This run uses the IHP SG13G2 PDK with a modified .lib file. The gates' delay, capacitance and power values were changed, so the results differ from those of the original IHP SG13G2. The other PDK files (.lef, .gds, wire RC) are unchanged.

<file path="src/rtl/dmem_store_buffer_if.sv">
// Data-bus channel between the store buffer (master) and the memory system (slave).
// One request channel with write payload, plus a read-data return channel.
interface dmem_store_buffer_if #(
  parameter int unsigned DATA_WIDTH = 32,
  parameter int unsigned ADDR_WIDTH = 32
);
  localparam int unsigned NumBe = DATA_WIDTH / 8;

  logic                  BusReq;
  logic                  BusWe;
  logic [ADDR_WIDTH-1:0] BusAddr;
  logic [DATA_WIDTH-1:0] BusWData;
  logic [NumBe-1:0]      BusBe;
  logic                  BusGnt;
  logic                  BusRValid;
  logic [DATA_WIDTH-1:0] BusRData;

  modport master (
    output BusReq, BusWe, BusAddr, BusWData, BusBe,
    input  BusGnt, BusRValid, BusRData
  );

  modport slave (
    input  BusReq, BusWe, BusAddr, BusWData, BusBe,
    output BusGnt, BusRValid, BusRData
  );
endinterface

</file>
<file path="src/rtl/dmem_store_buffer.sv">
// M-stage data-memory controller: lane-aligns stores into a small FIFO that drains to the
// data bus, and serialises loads behind the FIFO while stalling the pipeline.
module dmem_store_buffer #(
  parameter int unsigned DATA_WIDTH = 32,
  parameter int unsigned ADDR_WIDTH = 32,
  parameter int unsigned DEPTH      = 4
) (
  input  logic                  clk,
  input  logic                  reset,
  input  logic                  MemWriteM,
  input  logic                  MemReadM,
  input  logic [1:0]            StoreSrcM,
  input  logic [ADDR_WIDTH-1:0] ALUResultM,
  input  logic [DATA_WIDTH-1:0] WritePartDataM,
  output logic                  StallM,
  output logic [DATA_WIDTH-1:0] ReadDataM,
  output logic                  MisalignM,
  output logic                  BufEmpty,
  dmem_store_buffer_if.master   bus
);
  localparam int unsigned NumBe = DATA_WIDTH / 8;
  localparam int unsigned PtrW  = (DEPTH > 1) ? $clog2(DEPTH) : 1;
  localparam int unsigned CntW  = PtrW + 1;
  localparam logic [CntW-1:0] FullCnt = CntW'(DEPTH);

  typedef enum logic [2:0] {StIdle, StWait, StReq, StResp, StDone} rd_state_e;

  rd_state_e state_q, state_d;

  logic [1:0]            offset;
  logic                  store_ok, load_ok, store_req, load_req;
  logic                  push, pop, drain, full;
  logic [NumBe-1:0]      st_be;
  logic [DATA_WIDTH-1:0] st_data;
  logic [ADDR_WIDTH-1:0] word_addr;

  logic [ADDR_WIDTH-1:0] addr_mem [DEPTH];
  logic [DATA_WIDTH-1:0] data_mem [DEPTH];
  logic [NumBe-1:0]      be_mem   [DEPTH];
  logic [PtrW-1:0]       wr_ptr_q, rd_ptr_q;
  logic [CntW-1:0]       count_q;
  logic [DATA_WIDTH-1:0] rdata_q;

  assign offset    = ALUResultM[1:0];
  assign word_addr = {ALUResultM[ADDR_WIDTH-1:2], 2'b00};
  assign store_req = MemWriteM & ~MemReadM;
  assign load_req  = MemReadM;
  assign load_ok   = (offset == 2'b00);
  assign full      = (count_q == FullCnt);
  assign BufEmpty  = (count_q == '0);

  // Lane steering: store data arrives right-aligned, so shift both data and enables by offset.
  always_comb begin
    store_ok = 1'b0;
    st_be    = '0;
    st_data  = WritePartDataM << {offset, 3'b000};
    case (StoreSrcM)
      2'b00: begin
        store_ok = (offset == 2'b00);
        st_be    = '1;
      end
      2'b01: begin
        store_ok = 1'b1;
        st_be    = NumBe'(1) << offset;
      end
      2'b10: begin
        store_ok = ~offset[0];
        st_be    = NumBe'(3) << offset;
      end
      default: store_ok = 1'b0;
    endcase
  end

  // Stores may drain only while the read FSM is not holding the bus.
  assign drain = ~BufEmpty & ((state_q == StIdle) | (state_q == StWait));
  assign pop   = drain & bus.BusGnt;
  assign push  = store_req & store_ok & ~full;

  always_ff @(posedge clk) begin
    if (push) begin
      addr_mem[wr_ptr_q] <= word_addr;
      data_mem[wr_ptr_q] <= st_data;
      be_mem[wr_ptr_q]   <= st_be;
    end
  end

  always_ff @(posedge clk) begin
    if (reset) begin
      wr_ptr_q <= '0;
      rd_ptr_q <= '0;
      count_q  <= '0;
    end else begin
      if (push) wr_ptr_q <= wr_ptr_q + PtrW'(1);
      if (pop)  rd_ptr_q <= rd_ptr_q + PtrW'(1);
      case ({push, pop})
        2'b10:   count_q <= count_q + CntW'(1);
        2'b01:   count_q <= count_q - CntW'(1);
        default: count_q <= count_q;
      endcase
    end
  end

  always_ff @(posedge clk) begin
    if (reset) begin
      state_q <= StIdle;
      rdata_q <= '0;
    end else begin
      state_q <= state_d;
      if ((state_q == StResp) && bus.BusRValid) rdata_q <= bus.BusRData;
    end
  end

  always_comb begin
    state_d = state_q;
    case (state_q)
      StIdle: begin
        if (load_req && load_ok) state_d = BufEmpty ? StReq : StWait;
      end
      StWait:  if (BufEmpty) state_d = StReq;
      StReq:   if (bus.BusGnt) state_d = StResp;
      StResp:  if (bus.BusRValid) state_d = StDone;
      StDone:  state_d = StIdle;
      default: state_d = StIdle;
    endcase
  end

  always_comb begin
    bus.BusReq   = 1'b0;
    bus.BusWe    = 1'b0;
    bus.BusAddr  = '0;
    bus.BusWData = '0;
    bus.BusBe    = '0;
    if (state_q == StReq) begin
      bus.BusReq  = 1'b1;
      bus.BusAddr = word_addr;
    end else if (drain) begin
      bus.BusReq   = 1'b1;
      bus.BusWe    = 1'b1;
      bus.BusAddr  = addr_mem[rd_ptr_q];
      bus.BusWData = data_mem[rd_ptr_q];
      bus.BusBe    = be_mem[rd_ptr_q];
    end
    StallM = (load_req & load_ok & (state_q != StDone)) | (store_req & full);
    // A bad store held behind a full FIFO reports only once it can actually retire.
    MisalignM = (store_req & ~store_ok & ~full) | (load_req & ~load_ok);
    ReadDataM = (load_req & ~load_ok) ? '0 : rdata_q;
  end
endmodule
</file>
<file path="src/flat_wrapper.sv">
// flat-port wrapper written by rule: the top's interface ports become plain ports
module dmem_store_buffer_flat 
#(
  parameter int unsigned DATA_WIDTH = 32,
  parameter int unsigned ADDR_WIDTH = 32,
  parameter int unsigned DEPTH      = 4
)
  (clk, reset, MemWriteM, MemReadM, StoreSrcM, ALUResultM, WritePartDataM, StallM, ReadDataM, MisalignM, BufEmpty, bus_BusReq, bus_BusWe, bus_BusAddr, bus_BusWData, bus_BusBe, bus_BusGnt, bus_BusRValid, bus_BusRData);
  dmem_store_buffer_if #(.DATA_WIDTH(DATA_WIDTH), .ADDR_WIDTH(ADDR_WIDTH)) bus_i ();
  input  logic clk;
  input  logic reset;
  input  logic MemWriteM;
  input  logic MemReadM;
  input  logic [1:0] StoreSrcM;
  input  logic [ADDR_WIDTH-1:0] ALUResultM;
  input  logic [DATA_WIDTH-1:0] WritePartDataM;
  output logic StallM;
  output logic [DATA_WIDTH-1:0] ReadDataM;
  output logic MisalignM;
  output logic BufEmpty;
  output wire logic [$bits(bus_i.BusReq)-1:0] bus_BusReq;
  output wire logic [$bits(bus_i.BusWe)-1:0] bus_BusWe;
  output wire logic [$bits(bus_i.BusAddr)-1:0] bus_BusAddr;
  output wire logic [$bits(bus_i.BusWData)-1:0] bus_BusWData;
  output wire logic [$bits(bus_i.BusBe)-1:0] bus_BusBe;
  input wire logic [$bits(bus_i.BusGnt)-1:0] bus_BusGnt;
  input wire logic [$bits(bus_i.BusRValid)-1:0] bus_BusRValid;
  input wire logic [$bits(bus_i.BusRData)-1:0] bus_BusRData;
  assign bus_BusReq = bus_i.BusReq;
  assign bus_BusWe = bus_i.BusWe;
  assign bus_BusAddr = bus_i.BusAddr;
  assign bus_BusWData = bus_i.BusWData;
  assign bus_BusBe = bus_i.BusBe;
  assign bus_i.BusGnt = bus_BusGnt;
  assign bus_i.BusRValid = bus_BusRValid;
  assign bus_i.BusRData = bus_BusRData;
  dmem_store_buffer #(.DATA_WIDTH(DATA_WIDTH), .ADDR_WIDTH(ADDR_WIDTH), .DEPTH(DEPTH)) u_core (.clk(clk), .reset(reset), .MemWriteM(MemWriteM), .MemReadM(MemReadM), .StoreSrcM(StoreSrcM), .ALUResultM(ALUResultM), .WritePartDataM(WritePartDataM), .StallM(StallM), .ReadDataM(ReadDataM), .MisalignM(MisalignM), .BufEmpty(BufEmpty), .bus(bus_i));
endmodule
</file>
<file path="config.mk">
export PLATFORM = ihp-sg13g2
export DESIGN_NAME = dmem_store_buffer_flat
export DESIGN_NICKNAME = d
export VERILOG_FILES = /design/src/rtl/dmem_store_buffer_if.sv /design/src/rtl/dmem_store_buffer.sv /design/src/flat_wrapper.sv
export SDC_FILE = /design/constraint.sdc
export NUM_CORES = 1
export LEC_CHECK = 0
export ABC_AREA = 0
export ABC_CLOCK_PERIOD_IN_PS = 4290
export BUFFER_PORTS_ARGS = -buffer_cell sg13g2_buf_2
export CORE_MARGIN = 25
export CORE_UTILIZATION = 30
export CTS_CLUSTER_DIAMETER = 40
export DETAILED_ROUTE_END_ITERATION = 10
export LIB_FILES = /design/modified/sg13g2_stdcell_typ_1p20V_25C.lib
export PLACE_DENSITY = 0.6
export SYNTH_ARGS = -nofsm -noshare
export SYNTH_HDL_FRONTEND = slang
export SYNTH_SLANG_ARGS = --single-unit
</file>
<file path="constraint.sdc">
create_clock -name clk -period 4.29 [get_ports clk]
set_clock_uncertainty 0.05 [all_clocks]
set_input_delay 1.287 -clock clk [delete_from_list [all_inputs] [get_ports clk]]
set_output_delay 1.287 -clock clk [all_outputs]
set_load 0.05 [all_outputs]
</file>
<file path="ihp-sg13g2_excerpts/config.mk">
# Excerpt of ihp-sg13g2/config.mk
# The design's config.mk overrides what is set with ?=.
export DONT_USE_CELLS += \
sg13g2_lgcp_1 \
sg13g2_sighold \
sg13g2_slgcp_1 \
sg13g2_dfrbp_2
export IO_PLACER_V ?= Metal2
export IO_PLACER_H ?= Metal3
export MIN_ROUTING_LAYER    ?= Metal2
export MAX_ROUTING_LAYER    ?= Metal5
</file>
<file path="ihp-sg13g2_excerpts/tech.lef">
# Excerpt of ihp-sg13g2/lef/sg13g2_tech.lef
LAYER Metal2
  TYPE ROUTING ;
  DIRECTION VERTICAL ;
  PITCH 0.48 ;
  WIDTH 0.20 ;
END Metal2
LAYER Metal3
  TYPE ROUTING ;
  DIRECTION HORIZONTAL ;
  PITCH 0.42 ;
  WIDTH 0.20 ;
END Metal3
LAYER Metal4
  TYPE ROUTING ;
  DIRECTION VERTICAL ;
  PITCH 0.48 ;
  WIDTH 0.20 ;
END Metal4
LAYER Metal5
  TYPE ROUTING ;
  DIRECTION HORIZONTAL ;
  PITCH 0.42 ;
  WIDTH 0.20 ;
END Metal5
# Excerpt of ihp-sg13g2/lef/sg13g2_stdcell.lef
SITE CoreSite
  CLASS CORE ;
  SIZE 0.48 BY 3.78 ;
END CoreSite
</file>
<file path="ihp-sg13g2_excerpts/setRC.tcl">
# Excerpt of ihp-sg13g2/setRC.tcl
# Resistance in kohm and capacitance in pF, per um of wire. Final timing uses extracted values instead.
set_layer_rc -layer Metal2 -resistance 2.53519E-03 -capacitance 1.69121E-04
set_layer_rc -layer Metal3 -resistance 1.54329E-03 -capacitance 1.82832E-04
set_layer_rc -layer Metal4 -resistance 6.31424E-04 -capacitance 1.66454E-04
set_layer_rc -layer Metal5 -resistance 6.84051E-04 -capacitance 8.57431E-05
set_wire_rc -signal -resistance 2.07259E-03 -capacitance 1.73072E-04
set_wire_rc -clock -resistance 2.48603E-03 -capacitance 1.44812E-04
</file>
<file path="ihp-sg13g2_excerpts/modified/cells.lib">
/* modified .lib: these are not the original PDK's values */
/* Excerpt of the modified library that the flow read. Cells: for some kinds of gate, the type with
   the most total area after synthesis of the first run. Some cells of the worst setup path after
   synthesis of the first run are included. Delay tables are given for some arcs of that path, cut
   to the rows and columns near its slews and loads. The other tables are samples, cut to their
   first index points. Everything else is left out. */
/* /design/modified/sg13g2_stdcell_typ_1p20V_25C.lib (modified) */
library (sg13g2_stdcell_typ_1p20V_25C) {
  delay_model : table_lookup;
  capacitive_load_unit (1,pf);
  leakage_power_unit : "1pW";
  time_unit : "1ns";
  voltage_unit : "1V";
  input_threshold_pct_fall : 50;
  input_threshold_pct_rise : 50;
  nom_voltage : 1.2;
  output_threshold_pct_fall : 50;
  output_threshold_pct_rise : 50;
  slew_lower_threshold_pct_fall : 20;
  slew_lower_threshold_pct_rise : 20;
  slew_upper_threshold_pct_fall : 80;
  slew_upper_threshold_pct_rise : 80;
  power_lut_template (POWER_7x7ds1) {
    variable_1 : input_transition_time;
    variable_2 : total_output_net_capacitance;
  }
  lu_table_template (TIMING_DELAY_7x7ds1) {
    variable_1 : input_net_transition;
    variable_2 : total_output_net_capacitance;
  }
  power_lut_template (passive_POWER_7x1ds1) {
    variable_1 : input_transition_time;
  }
  cell (sg13g2_a21oi_1) {
    area : 9.072;
    cell_leakage_power : 133.938;
    pin (Y) {
      direction : "output";
      function : "!((A1*A2)+B1)";
      timing () {
        related_pin : "A1";
        timing_sense : negative_unate;
        timing_type : combinational;
        cell_rise (TIMING_DELAY_7x7ds1) {
          index_1 ("0.0186, 0.0966");
          index_2 ("0.001, 0.0234, 0.039");
          values ( \
            "0.0422192, 0.160833, 0.241862", \
            "0.065383, 0.190046, 0.271457" \
          );
        }
      }
    }
    pin (A1) {
      direction : "input";
      capacitance : 0.00247141;
    }
    pin (A2) {
      direction : "input";
      capacitance : 0.00250058;
    }
    pin (B1) {
      direction : "input";
      capacitance : 0.0023602;
    }
  }
  cell (sg13g2_and2_1) {
    area : 9.072;
    cell_leakage_power : 121.097;
    pin (X) {
      direction : "output";
      function : "(A*B)";
      timing () {
        related_pin : "A";
        timing_sense : positive_unate;
        timing_type : combinational;
        cell_rise (TIMING_DELAY_7x7ds1) {
          index_1 ("0.0186, 0.0966, 0.174");
          index_2 ("0.001, 0.0234, 0.039");
          values ( \
            "0.078231, 0.159397, 0.210966", \
            "0.116215, 0.198529, 0.250009", \
            "0.141141, 0.22443, 0.276177" \
          );
        }
      }
    }
    pin (A) {
      direction : "input";
      capacitance : 0.00175437;
    }
    pin (B) {
      direction : "input";
      capacitance : 0.00174992;
    }
  }
  cell (sg13g2_buf_1) {
    area : 7.2576;
    pin (X) {
      direction : "output";
      function : "A";
      timing () {
        related_pin : "A";
        timing_sense : positive_unate;
        timing_type : combinational;
        cell_rise (TIMING_DELAY_7x7ds1) {
          index_1 ("0.0186, 0.0966");
          index_2 ("0.001, 0.0234");
          values ( \
            "0.0795214, 0.184504", \
            "0.132759, 0.238765" \
          );
        }
      }
    }
    pin (A) {
      direction : "input";
      capacitance : 0.00185598;
    }
  }
  cell (sg13g2_buf_2) {
    area : 9.072;
    pin (X) {
      direction : "output";
      function : "A";
      timing () {
        related_pin : "A";
        timing_sense : positive_unate;
        timing_type : combinational;
        cell_fall (TIMING_DELAY_7x7ds1) {
          index_1 ("0.0186, 0.0966");
          index_2 ("0.001, 0.0468");
          values ( \
            "0.0976763, 0.196109", \
            "0.155726, 0.256238" \
          );
        }
      }
    }
    pin (A) {
      direction : "input";
      capacitance : 0.00214779;
    }
  }
  cell (sg13g2_buf_8) {
    area : 23.5872;
    cell_leakage_power : 457.175;
    pin (X) {
      direction : "output";
      function : "A";
    }
    pin (A) {
      direction : "input";
      capacitance : 0.00702394;
    }
  }
  cell (sg13g2_dfrbpq_1) {
    area : 48.9888;
    cell_leakage_power : 530.937;
    pin (Q) {
      direction : "output";
      function : "IQ";
      timing () {
        related_pin : "CLK";
        timing_sense : non_unate;
        timing_type : rising_edge;
        cell_rise (TIMING_DELAY_7x7ds1) {
          index_1 ("0.0186, 0.0966, 0.174");
          index_2 ("0.001, 0.0234");
          values ( \
            "0.168817, 0.23928", \
            "0.209394, 0.280478", \
            "0.237116, 0.30807" \
          );
        }
      }
    }
    pin (CLK) {
      direction : "input";
      capacitance : 0.00243732;
      internal_power () {
        rise_power (passive_POWER_7x1ds1) {
          index_1 ("0.0186, 0.0966");
          values ( \
            "0.00994212, 0.00959445" \
          );
        }
      }
    }
    pin (D) {
      direction : "input";
      capacitance : 0.00124927;
    }
    pin (RESET_B) {
      direction : "input";
      capacitance : 0.00447626;
    }
    ff (IQ,IQN) {
      clear : "RESET_B'";
      clocked_on : "CLK";
      next_state : "D";
    }
  }
  cell (sg13g2_inv_1) {
    area : 5.4432;
    cell_leakage_power : 56.7029;
    pin (Y) {
      direction : "output";
      function : "!(A)";
      timing () {
        related_pin : "A";
        timing_sense : negative_unate;
        timing_type : combinational;
        cell_rise (TIMING_DELAY_7x7ds1) {
          index_1 ("0.0186, 0.0966, 0.174");
          index_2 ("0.001, 0.0234");
          values ( \
            "0.0259115, 0.10697", \
            "0.0501901, 0.160498", \
            "0.0623187, 0.202898" \
          );
        }
      }
    }
    pin (A) {
      direction : "input";
      capacitance : 0.00203589;
    }
  }
  cell (sg13g2_mux2_1) {
    area : 18.144;
    cell_leakage_power : 214.315;
    pin (X) {
      direction : "output";
      function : "(!S*A0)+(S*A1)";
      timing () {
        related_pin : "A0";
        timing_sense : positive_unate;
        timing_type : combinational;
        cell_rise (TIMING_DELAY_7x7ds1) {
          index_1 ("0.0186, 0.0966, 0.174");
          index_2 ("0.001, 0.0234, 0.039");
          values ( \
            "0.0839835, 0.159055, 0.206242", \
            "0.121735, 0.19716, 0.24445", \
            "0.147425, 0.2238, 0.271242" \
          );
        }
      }
      internal_power () {
        related_pin : "S";
        rise_power (POWER_7x7ds1) {
          index_1 ("0.0186, 0.0966, 0.174");
          index_2 ("0.001, 0.0234, 0.039");
          values ( \
            "0.00907677, 0.00945737, 0.00948487", \
            "0.00898543, 0.00934673, 0.00940513", \
            "0.00895423, 0.00924473, 0.00930633" \
          );
        }
      }
    }
    pin (A0) {
      direction : "input";
      capacitance : 0.00236347;
    }
    pin (A1) {
      direction : "input";
      capacitance : 0.00245192;
    }
    pin (S) {
      direction : "input";
      capacitance : 0.00429276;
    }
  }
  cell (sg13g2_nand2_1) {
    area : 7.2576;
    cell_leakage_power : 57.6844;
    pin (Y) {
      direction : "output";
      function : "!(A*B)";
      timing () {
        related_pin : "B";
        timing_sense : negative_unate;
        timing_type : combinational;
        cell_fall (TIMING_DELAY_7x7ds1) {
          index_1 ("0.0186, 0.0966, 0.174");
          index_2 ("0.001, 0.0234");
          values ( \
            "0.0455792, 0.166628", \
            "0.0776027, 0.214578", \
            "0.0961626, 0.255267" \
          );
        }
      }
      internal_power () {
        related_pin : "B";
        rise_power (POWER_7x7ds1) {
          index_1 ("0.0186, 0.0966, 0.174");
          index_2 ("0.001, 0.0234");
          values ( \
            "0.00128516, 0.00138236", \
            "0.00118465, 0.00129268", \
            "0.0012613, 0.00125205" \
          );
        }
      }
    }
    pin (A) {
      direction : "input";
      capacitance : 0.00202015;
    }
    pin (B) {
      direction : "input";
      capacitance : 0.00208468;
    }
  }
  cell (sg13g2_nor2_1) {
    area : 7.2576;
    cell_leakage_power : 60.5342;
    pin (Y) {
      direction : "output";
      function : "!(A+B)";
      timing () {
        related_pin : "A";
        timing_sense : negative_unate;
        timing_type : combinational;
        cell_rise (TIMING_DELAY_7x7ds1) {
          index_1 ("0.0186, 0.0966, 0.174");
          index_2 ("0.001, 0.0234, 0.039");
          values ( \
            "0.0557907, 0.22998, 0.349386", \
            "0.0872621, 0.271373, 0.391181", \
            "0.104362, 0.307491, 0.428827" \
          );
        }
      }
    }
    pin (A) {
      direction : "input";
      capacitance : 0.00203726;
    }
    pin (B) {
      direction : "input";
      capacitance : 0.00195577;
    }
  }
  cell (sg13g2_o21ai_1) {
    area : 9.072;
    cell_leakage_power : 79.7832;
    pin (Y) {
      direction : "output";
      function : "!((A1+A2)*B1)";
      timing () {
        related_pin : "A1";
        timing_sense : negative_unate;
        timing_type : combinational;
        cell_rise (TIMING_DELAY_7x7ds1) {
          index_1 ("0.0186, 0.0966, 0.174");
          index_2 ("0.039, 0.0648");
          values ( \
            "0.344223, 0.528339", \
            "0.378219, 0.562594", \
            "0.407471, 0.592065" \
          );
        }
      }
    }
    pin (A1) {
      direction : "input";
      capacitance : 0.00232637;
    }
    pin (A2) {
      direction : "input";
      capacitance : 0.00230501;
    }
    pin (B1) {
      direction : "input";
      capacitance : 0.00221464;
    }
  }
  cell (sg13g2_or2_1) {
    area : 9.072;
    cell_leakage_power : 120.64;
    pin (X) {
      direction : "output";
      function : "(A+B)";
      timing () {
        related_pin : "A";
        timing_sense : positive_unate;
        timing_type : combinational;
        cell_rise (TIMING_DELAY_7x7ds1) {
          index_1 ("0.0186, 0.0966");
          index_2 ("0.001, 0.0234, 0.039");
          values ( \
            "0.0546757, 0.118671, 0.160801", \
            "0.0907245, 0.155227, 0.197409" \
          );
        }
      }
    }
    pin (A) {
      direction : "input";
      capacitance : 0.00187625;
    }
    pin (B) {
      direction : "input";
      capacitance : 0.00174581;
    }
  }
  cell (sg13g2_tiehi) {
    area : 7.2576;
    cell_leakage_power : 35.4203;
    pin (L_HI) {
      direction : "output";
      function : "1";
    }
  }
  cell (sg13g2_xor2_1) {
    area : 14.5152;
    cell_leakage_power : 166.335;
    pin (X) {
      direction : "output";
      function : "(A^B)";
      timing () {
        related_pin : "A";
        timing_sense : non_unate;
        timing_type : combinational;
        cell_rise (TIMING_DELAY_7x7ds1) {
          index_1 ("0.0186, 0.0966");
          index_2 ("0.001, 0.0234");
          values ( \
            "0.0745823, 0.242147", \
            "0.110921, 0.284184" \
          );
        }
      }
    }
    pin (A) {
      direction : "input";
      capacitance : 0.00540055;
    }
    pin (B) {
      direction : "input";
      capacitance : 0.00482747;
    }
  }
}
</file>
# results with the modified .lib
The excerpt's cells in the synthesized netlist of the first run.
Instances and area: dfrbpq_1 (number 308, total area 15088.6 µm²); mux2_1 (number 170, total area 3084.5 µm²); nand2_1 (number 206, total area 1495.1 µm²); o21ai_1 (number 127, total area 1152.1 µm²); and2_1 (number 81, total area 734.8 µm²); a21oi_1 (number 49, total area 444.5 µm²); buf_8 (number 14, total area 330.2 µm²); buf_1 (number 44, total area 319.3 µm²); buf_2 (number 28, total area 254.0 µm²); inv_1 (number 38, total area 206.8 µm²); nor2_1 (number 16, total area 116.1 µm²); xor2_1 (number 3, total area 43.5 µm²); or2_1 (number 2, total area 18.1 µm²); tiehi (number 1, total area 7.3 µm²); types not in the excerpt (19) (number 159, total area 3690.9 µm²); all cells (number 1246, total area 26985.9 µm²).

Worst setup path after synthesis of the first run, arc by arc. No wires, ideal clock.

Path kind: input port to output port. Input arrival: 1.2870 ns.

Arc by arc: buf_2 (pins A->X, transitions fall->fall, input transition 0.0000 ns, fanout 6, load capacitance 0.0121 pF, cell delay 0.1075 ns, arrival at the output 1.3945 ns); nor2_1 (pins A->Y, transitions fall->rise, input transition 0.0500 ns, fanout 1, load capacitance 0.0019 pF, cell delay 0.0755 ns, arrival at the output 1.4700 ns); buf_1 (pins A->X, transitions rise->rise, input transition 0.0545 ns, fanout 9, load capacitance 0.0195 pF, cell delay 0.1912 ns, arrival at the output 1.6612 ns); nand2_1 (pins B->Y, transitions rise->fall, input transition 0.1418 ns, fanout 3, load capacitance 0.0062 pF, cell delay 0.1229 ns, arrival at the output 1.7841 ns); o21ai_1 (pins A1->Y, transitions fall->rise, input transition 0.0788 ns, fanout 1, load capacitance 0.0500 pF, cell delay 0.4491 ns, arrival at the output 2.2332 ns).

Arrival: 2.2332 ns. Required time: 2.9530 ns. Setup slack: 0.7198 ns.

# results with the modified .lib
==> results of run 1 <==
per-stage QoR:
step           power [uW]  util (%)  cell area [sq um]
3_5_place_dp         6620      35.1              30900
2_1_floorplan        5960         -              29200
6_report            10200      40.6              35800
3_3_place_gp         6600      35.1              30900
5_1_grt             10600      40.6              35800
4_1_cts             10300      40.6              35800
registers in the layout, indices dropped and copies added, names as in the netlist, named ones only:
| register | flops |
|---|---|
| u_core.be_mem | 16 |
| u_core.data_mem | 128 |
| u_core.state_q | 3 |
| u_core.wr_ptr_q | 2 |
| u_core.count_q | 3 |
| u_core.addr_mem | 120 |
| u_core.rdata_q | 32 |
| u_core.rd_ptr_q | 2 |
placed cells by master, fill, tap and decap left out, drive strengths merged, types with 2 or more instances in the layout:
cell,netlist,final
mux2,170,170
nand2,206,206
and2,81,81
tiehi,1,308
xnor2,2,2
a22oi,38,38
buf,108,481
inv,39,67
nand4,5,5
dfrbpq,308,308
tielo,1,2
xor2,3,3
nor3,7,7
o21ai,127,127
a21oi,51,51
nor2b,5,5
nand3,3,3
nand2b,2,2
mux4,66,66
nor2,16,16
or2,2,2
final cells by class:
cell class	instances	area (sq um)
clock buffers	117	4620
clock inverters	28	254
fillers	5263	52300
inverters	39	214
multi-input cells	789	10400
flip-flops and latches	308	15100
tie cells	310	2250
repair buffers	364	3040
power by group:
part	internal (uW)	total (uW)	switching (uW)
Clock	2530	3640	1110
Sequential	4090	4240	149
Combinational	1010	2300	1290
Total	7630	10200	2550
routing by layer:
layer	wire [um]	up-vias	part of all wire [%]	track usage (%)
Metal1	-	5733	-	-
Metal5	0	-	0	0
Metal3	26600	45	47	10.4
Metal4	283	0	0.50	0
Metal2	30100	4765	53	14.4
critical path: cells and delay by family:
family	cells	cell delay (ns)
compound gates	1	0.31
buf+inv	5	1.05
simple gates	1	0.15
how the worst max path moves through the flow:
stage | start | endpoint | slack [ns]
after floorplan | ALUResultM[0] | StallM | 0.72
after CTS | ALUResultM[0] | ReadDataM[0] | 0.02
after global placement | ALUResultM[0] | ReadDataM[24] | 0.08
after global routing | ALUResultM[1] | ReadDataM[24] | 0.02
after detailed placement | ALUResultM[0] | ReadDataM[26] | 0.02
final | ALUResultM[1] | ReadDataM[29] | 0.14
cells by family (layout without fill, tap and decap cells):
group / Yosys count / in the layout / share of synthesized area, %
AOI/OAI and AO/OA: 216 / 216 / 7.55
xor gates and xnor gates: 5 / 5 / 0.269
buffers and inverters: 147 / 548 / 5.67
DFF: 308 / 308 / 55.9
muxes: 236 / 236 / 20.7
other: 2 / 310 / 0.0538
and+or+nand+nor: 332 / 332 / 9.80
timing repair:
action                                  in CTS  in global routing
resized for setup                            0                  2
setup buffers                                0                  1
endpoints found under the setup margin       0                  8
hold buffers                                 0                  0
hold endpoints to repair                     0                  0
==> metrics.cfg, run 1 <==
[cells_and_area]
drive_gt1_share_pct=18.6
nets=2008
n_antenna_cell=0
area_delta_synth_final_pct=32.7
finalNonFillerCells=1955

[worst_setup_path]
cp_slowest_stage_delay_ns=0.31
cp.required_ns=2.95
crit_path_cell_trace=buf_2, o21ai_1, buf_8, buf_1, buf_1, and2_1, buf_2
rrSetupSlack_ns=2.20
path_class=in -> out
r2r_start=u_core.count_q[0]$_SDFFE_PP0P_
reg2regPathDepth=9
cpMaxStageDelayCell=o21ai_1
end_kind=output pin
cp_max_fo=8
crit_arrival_ns=2.81
r2r-end=u_core.data_mem[3][6]$_DFFE_PP_
startpoint_type=input port

[die]
die-width_um=350
num_rows=78
core_sq_um=88200
initial_core_util_pct=30.6
dieArea_sq_um=122000
die_h_um=350
io_pins=209
taps=0

[synth]
synth-seq-cells=308
syn-cell-area_sq_um=27000
synth_common_cells=308 x dfrbpq_1, 206 x nand2_1, 170 x mux2_1
synth_area_leader_cell=dfrbpq_1
syn_area_per_cell_sq_um=21.7
ys_warn_count=1
yosys-top-cells-area=dfrbpq_1 56%, mux2_1 11%, mux4_1 9.3%, nand2_1 5.5%, o21ai_1 4.3%
yosysMostFrequentCell=dfrbpq_1
yosysTopAreaCellShare_pct=55.9
ys_types=33
synth_ff_type=dfrbpq_1
ys_seq_area_share_pct=55.9
syn_inst=1246

[status]
outcome=complete, but fails checks
violations=fanout limit

[sta]
relSlewSlack_pct=65.1
setup_viol=0
rsz0062_at_grt=false
finalHoldViolations=0
fin_crit_sh_pct=96.6
max_freq_mhz=241
drv_fanout=1
final_max_slew_viol_count=0
timing.final.ws_setup_ns=0.144
worst_slew_pin_slew_ns=0.876
min_period_ns=4.15
tns_ns=0
whs_ns=0.253

[clocking]
cts_sinks=308
insertion_delay_ns=0.53
cts-htree-levels=4
root_buffer=buf_16
cts.clk_slew.worst_paths_ns=0.03
clock_path_buffers=3
numCtsBuffers=92
cts_tree=built

[global_route]
grt_start_max_net_pins=17
grt_pass1_vias=11700
antenna_found_initial=0
grt_first_pass_wirelength_mm=85.4
grt_overflow_total=0
globalRouteTotalUtil_pct=6.11

[pwr]
p_per_area_nw_per_um2=284
leakage_uw=2.26
peakVddDrop_mv=10.2

[min_path]
whs_endpoint=u_core.data_mem[0][2]$_DFFE_PP_
holdCritStartpoint=u_core.data_mem[0][2]$_DFFE_PP_
hold_path_class=reg -> reg
hold-path-cell-count=2

[drt]
dr.pass1.iters=4
vias=10500
routed_via_density=5.39
route.detailed.drc=0
drt-total-wl_mm=57.0
wl_per_cell_um=29.2
drt-initial-drc-count=451
ant_nets=0

[placed_design]
gp_congestion=0.553
dpl_worst_slack_ns=0.0239
portBuffers=206
dp_hpwl_mm=44.6
placed_cells=1809

[job]
maxCapViolCount=0

Power figures use the tool's default switching activity.
==> run 2, diff against run 1 <==
--- a/config.mk
+++ b/config.mk
@@ -6,7 +6,7 @@
 export NUM_CORES = 1
 export LEC_CHECK = 0
 export ABC_AREA = 0
-export ABC_CLOCK_PERIOD_IN_PS = 4290
+export ABC_CLOCK_PERIOD_IN_PS = 4800
 export BUFFER_PORTS_ARGS = -buffer_cell sg13g2_buf_2
 export CORE_MARGIN = 25
 export CORE_UTILIZATION = 30
==> constraint.sdc (replaced) <==
create_clock -name clk -period 4.8 [get_ports clk]
set_clock_uncertainty 0.05 [all_clocks]
set_input_delay 1.44 -clock clk [delete_from_list [all_inputs] [get_ports clk]]
set_output_delay 1.44 -clock clk [all_outputs]
set_load 0.05 [all_outputs]
# results with the modified .lib
==> run 2 against run 1 <==
  * The run still ends with fanout limit unresolved
  * Worst setup slack improved by 0.079 ns
  * Critical path depth unchanged
  * Hold slack about the same
  * Combinational power decreased by 11%
  * Routed wire length increased by 1.2%
  * Non-clock buffer count decreased by 15
  * Count of clock-buffer cells in the layout decreased by 9
  * Cell area decreased by 0.17%
  * Die area unchanged
  * Sequential power decreased by 11%
  * Highest routed layer is now Metal5
==> metrics.cfg, run 2 (same netlist as run 1, synthesis figures left out) <==
[global_route]
globalRouteTotalUtil_pct=6.18
grt_overflow_total=0
antenna_found_initial=0
grt_start_max_net_pins=17
grt_first_pass_wirelength_mm=86.0
grt_pass1_vias=11700

[die]
dieArea_sq_um=122000
taps=0
core_sq_um=88200
io_pins=209
num_rows=78
die-width_um=350
initial_core_util_pct=30.6
die_h_um=350

[sta]
relSlewSlack_pct=66.7
fin_crit_sh_pct=95.4
setup_viol=0
max_freq_mhz=218
rsz0062_at_grt=false
final_max_slew_viol_count=0
tns_ns=0
finalHoldViolations=0
whs_ns=0.253
drv_fanout=1
min_period_ns=4.58
worst_slew_pin_slew_ns=0.836

[drt]
dr.pass1.iters=4
drt-initial-drc-count=427
ant_nets=0
drt-total-wl_mm=57.7
vias=10600
wl_per_cell_um=29.7
route.detailed.drc=0
routed_via_density=5.46

[worst_setup_path]
cp_slowest_stage_delay_ns=0.32
r2r_start=u_core.count_q[0]$_SDFFE_PP0P_
path_class=in -> out
end_kind=output pin
cp_max_fo=8
crit_arrival_ns=3.09
crit_path_frequent_cell=buf_2
r2r-end=u_core.data_mem[3][24]$_DFFE_PP_
reg2regPathDepth=7
rrSetupSlack_ns=2.45
path_buf_inv=5
cp.required_ns=3.31
startpoint_type=input port
cp-startpoint=ALUResultM[0]
cp_top_family=buffers and inverters
crit_path_cell_trace=buf_2, o21ai_1, buf_2, buf_1, buf_1, and2_1, buf_2
cpMaxStageDelayCell=buf_2

[job]
maxCapViolCount=0

[placed_design]
placed_cells=1795
gp_congestion=0.554
dp_hpwl_mm=45.1
portBuffers=206

[cells_and_area]
largest-register=u_core.data_mem
nets=1990
n_antenna_cell=0
drive_gt1_share_pct=19.1
nFillCells=5276
area_delta_synth_final_pct=32.5
biggestRegsByFlops=u_core.data_mem: 128 flops, u_core.addr_mem: 120 flops, u_core.rdata_q: 32 flops
finalNonFillerCells=1945
layout_common_cells=308 x dfrbpq_1, 308 x tiehi, 228 x buf_2
largest_register_ffs=128

[clocking]
postCtsHoldBufs=0
cts.clk_slew.worst_paths_ns=0.03
cts_sinks=308
cts_tree=built
clock_path_buffers=3
cts-htree-levels=4
numCtsBuffers=89
root_buffer=buf_16
post-cts-setup-buffers=0
insertion_delay_ns=0.54

[min_path]
whs_endpoint=u_core.be_mem[3][2]$_DFFE_PP_
hold-path-cell-count=2
holdCritStartpoint=u_core.be_mem[3][2]$_DFFE_PP_
hold_path_class=reg -> reg

[pwr]
p_total_uw=9100
p_per_area_nw_per_um2=255
leakage_uw=2.26
peakVddDrop_mv=2.39

[status]
outcome=complete, but fails checks
violations=fanout limit

[run 2: cell count changes in the layout (fill, tap and decap cells not counted)]
cell / change
inv_8: +4
buf_1: -18
buf_2: -4
inv_4: +8
buf_8: -1
inv_2: +2
buf_16: -1
[run 2: final cells by class]
type	instances	area, sq um	area share [%]
Clock buffer	108	4500	12.6
Clock inverter	42	428	1.20
Inverter	39	214	0.599
Multi-Input combinational cell	789	10400	29.0
Sequential cell	308	15100	42.2
Tie cell	310	2250	6.29
Timing Repair Buffer	349	2930	8.18
[run 2: per-stage QoR]
step	util [%]	setup WS, ns	area (sq um)
floorplan	-	0.924	29200
global placement	35.0	0.219	30800
detailed placement	35.0	0.145	30800
CTS	40.6	0.142	35800
global route	40.6	0.0422	35800
finish	40.6	0.223	35800
[run 2: what timing repair did]
item	CTS	global route
hold endpoints to repair	0	0
setup endpoints to repair	0	6
resized for setup	0	1
[run 2: worst reg2reg max path, stage delays in order, from the launching register on]
cell      delay, ns
dfrbpq_1       0.26
nor2_1         0.10
a21oi_2        0.14
nand4_1        0.49
buf_1          0.42
buf_1          0.29
buf_1          0.27
mux2_1         0.19
[run 2: worst max path at each step]
stage	endpoint	slack (ns)	cells past startpoint
5_1_grt	ReadDataM[25]	0.04	7
3_5_place_dp	ReadDataM[29]	0.15	7
2_1_floorplan	StallM	0.92	5
4_1_cts	ReadDataM[29]	0.14	7
3_3_place_gp	ReadDataM[1]	0.22	7
6_report	ReadDataM[1]	0.22	7
[run 2: per-layer routing]
layer	vias to the layer above	GRT usage, %	part of all wire [%]	wire length [um]
Metal1	5709	-	-	-
Metal3	75	10.7	47	27200
Metal2	4839	14.3	52	30300
Metal5	-	0	0.019	11
Metal4	6	0	0.37	214
[run 2: where the power goes]
part	internal, uW	switching [uW]
registers	3660	134
logic	898	1150
clock network	2240	1020
==> run 3, diff against run 2 <==
--- a/config.mk
+++ b/config.mk
@@ -6,14 +6,14 @@
 export NUM_CORES = 1
 export LEC_CHECK = 0
 export ABC_AREA = 0
-export ABC_CLOCK_PERIOD_IN_PS = 4800
+export ABC_CLOCK_PERIOD_IN_PS = 4700
 export BUFFER_PORTS_ARGS = -buffer_cell sg13g2_buf_2
 export CORE_MARGIN = 25
 export CORE_UTILIZATION = 30
 export CTS_CLUSTER_DIAMETER = 40
 export DETAILED_ROUTE_END_ITERATION = 10
 export LIB_FILES = /design/modified/sg13g2_stdcell_typ_1p20V_25C.lib
-export PLACE_DENSITY = 0.6
+export RECOVER_POWER = 25
 export SYNTH_ARGS = -nofsm -noshare
 export SYNTH_HDL_FRONTEND = slang
 export SYNTH_SLANG_ARGS = --single-unit
==> constraint.sdc (replaced) <==
create_clock -name clk -period 4.7 [get_ports clk]
set_clock_uncertainty 0.05 [all_clocks]
set_input_delay 1.41 -clock clk [delete_from_list [all_inputs] [get_ports clk]]
set_output_delay 1.41 -clock clk [all_outputs]
set_load 0.05 [all_outputs]
# results with the modified .lib
==> run 3 against run 2 <==
  * The flow still finishes with violations (fanout limit)
  * First-iteration DRC count is 0.94% higher
  * Sequential cell count did not move
  * Routed wire length down 0.93%
  * Die area unchanged
  * Core utilization shrank 0.080 points
  * Global-route usage barely moved
  * Largest power group unchanged
  * Highest routed layer is now Metal4
==> metrics.cfg, run 3 (same netlist as run 1, synthesis figures left out) <==
[status]
outcome=complete, but fails checks
violations=fanout limit

[worst_setup_path]
crit_path_cell_trace=buf_2, o21ai_1, buf_2, buf_2, buf_1, buf_2, and2_1, buf_2
end_kind=output pin
startpoint_type=input port
rrSetupSlack_ns=2.35
cpMaxStageDelayCell=buf_2
crit_path_frequent_cell=buf_2
cp_max_fo=8
crit_arrival_ns=3.06
cp.required_ns=3.24
path_class=in -> out
cp_slowest_stage_delay_ns=0.26

[sta]
final_max_slew_viol_count=0
finalHoldViolations=0
max_freq_mhz=221
tns_ns=0
setup_viol=0
fin_crit_sh_pct=96.2
timing.final.ws_setup_ns=0.180
relSlewSlack_pct=74.6
min_period_ns=4.52
worst_slew_pin_slew_ns=0.638
rsz0062_at_grt=false
drv_fanout=1

[clocking]
numCtsBuffers=87
cts-htree-levels=4
cts.clk_slew.worst_paths_ns=0.04
insertion_delay_ns=0.54
clock_path_buffers=3
cts_tree=built
cts_sinks=308
root_buffer=buf_16

[cells_and_area]
n_antenna_cell=0
biggestRegsByFlops=u_core.data_mem: 128 flops, u_core.addr_mem: 120 flops, u_core.rdata_q: 32 flops
drive_gt1_share_pct=18.9
fin_area_sq_um=35700
largest-register=u_core.data_mem
multi_input_area_sq_um=10400
nFillCells=5270
seqCellArea_sq_um=15100
area_delta_synth_final_pct=32.3
layout_common_cells=308 x dfrbpq_1, 308 x tiehi, 233 x buf_2
nets=1985
largest_register_ffs=128

[die]
initial_core_util_pct=30.6
num_rows=78
die-width_um=350
dieArea_sq_um=122000
die_h_um=350
taps=0
io_pins=209
core_sq_um=88200

[drt]
drt-initial-drc-count=431
wl_per_cell_um=29.5
ant_nets=0
dr.pass1.iters=4
route.detailed.drc=0
vias=10700
routed_via_density=5.50
drt-total-wl_mm=57.1

[placed_design]
portBuffers=206
dpl_worst_slack_ns=0.0554
gp_congestion=0.545
dp_hpwl_mm=44.4
placed_area_sq_um=30800

[pwr]
peakVddDrop_mv=2.51
p_total_uw=9300
p_per_area_nw_per_um2=260
leakage_uw=2.26

[global_route]
grt_pass1_vias=11500
grt_first_pass_wirelength_mm=85.7
globalRouteTotalUtil_pct=6.14
grt_start_max_net_pins=17
antenna_found_initial=0
grt_overflow_total=0

[min_path]
hold_path_class=reg -> reg

[job]
maxCapViolCount=0

## run 3: cell types whose count changed in the layout (fill, tap and decap cells not counted), sizes merged
cell,before,now
inv,81,70
buf,457,462
## run 3: power breakdown
part	internal, uW	total [uW]	switching (uW)
sequential	3740	3880	142
clock	2310	3320	1010
combinational	918	2100	1180
## run 3: worst paths after layout
| path | startpoint | to | cells after the start |
|---|---|---|---|
| max reg2reg | u_core.count_q[0]$_SDFFE_PP0P_ | u_core.data_mem[3][8]$_DFFE_PP_ | 8 |
| min reg2reg | u_core.data_mem[3][0]$_DFFE_PP_ | u_core.data_mem[3][0]$_DFFE_PP_ | 2 |
| max | ALUResultM[0] | ReadDataM[30] | 8 |
| min | u_core.data_mem[3][0]$_DFFE_PP_ | u_core.data_mem[3][0]$_DFFE_PP_ | 2 |
## run 3: metrics by stage
stage          utilization (%)  std cells  hold slack (ns)
6_report                  40.5       1939            0.257
4_1_cts                   40.5       1939            0.260
2_1_floorplan                -       1554            0.231
3_3_place_gp              35.0       1792            0.241
5_1_grt                   40.5       1939            0.272
3_5_place_dp              35.0       1792            0.247
## run 3: routing by layer
metal   GRT usage [%]  wire [um]  vias to the layer above
Metal4              0        771                        0
Metal1              -          -                     5699
Metal3           10.2      26400                      119
Metal2           14.7      30000                     4854
Metal5              0          0                        -
## run 3: area by class of cell
| class | count | share of cell area [%] |
|---|---|---|
| Timing Repair Buffer | 346 | 8.13 |
| Multi-Input combinational cell | 789 | 29.0 |
| Tie cell | 310 | 6.30 |
| Inverter | 39 | 0.600 |
| Sequential cell | 308 | 42.3 |
| Clock inverter | 31 | 0.773 |
| Clock buffer | 116 | 12.9 |
## run 3: repair_timing
| action | in CTS | in global routing |
|---|---|---|
| setup endpoints to repair | 0 | 14 |
| hold buffers | 0 | 0 |
| gates resized for setup | 0 | 3 |
| setup buffers | 0 | 0 |
## run 3: critical path: cells and delay by family
family,cells,cell delay (ns)
simple gates,1,0.13
buf+inv,6,1.34
compound gates,1,0.19
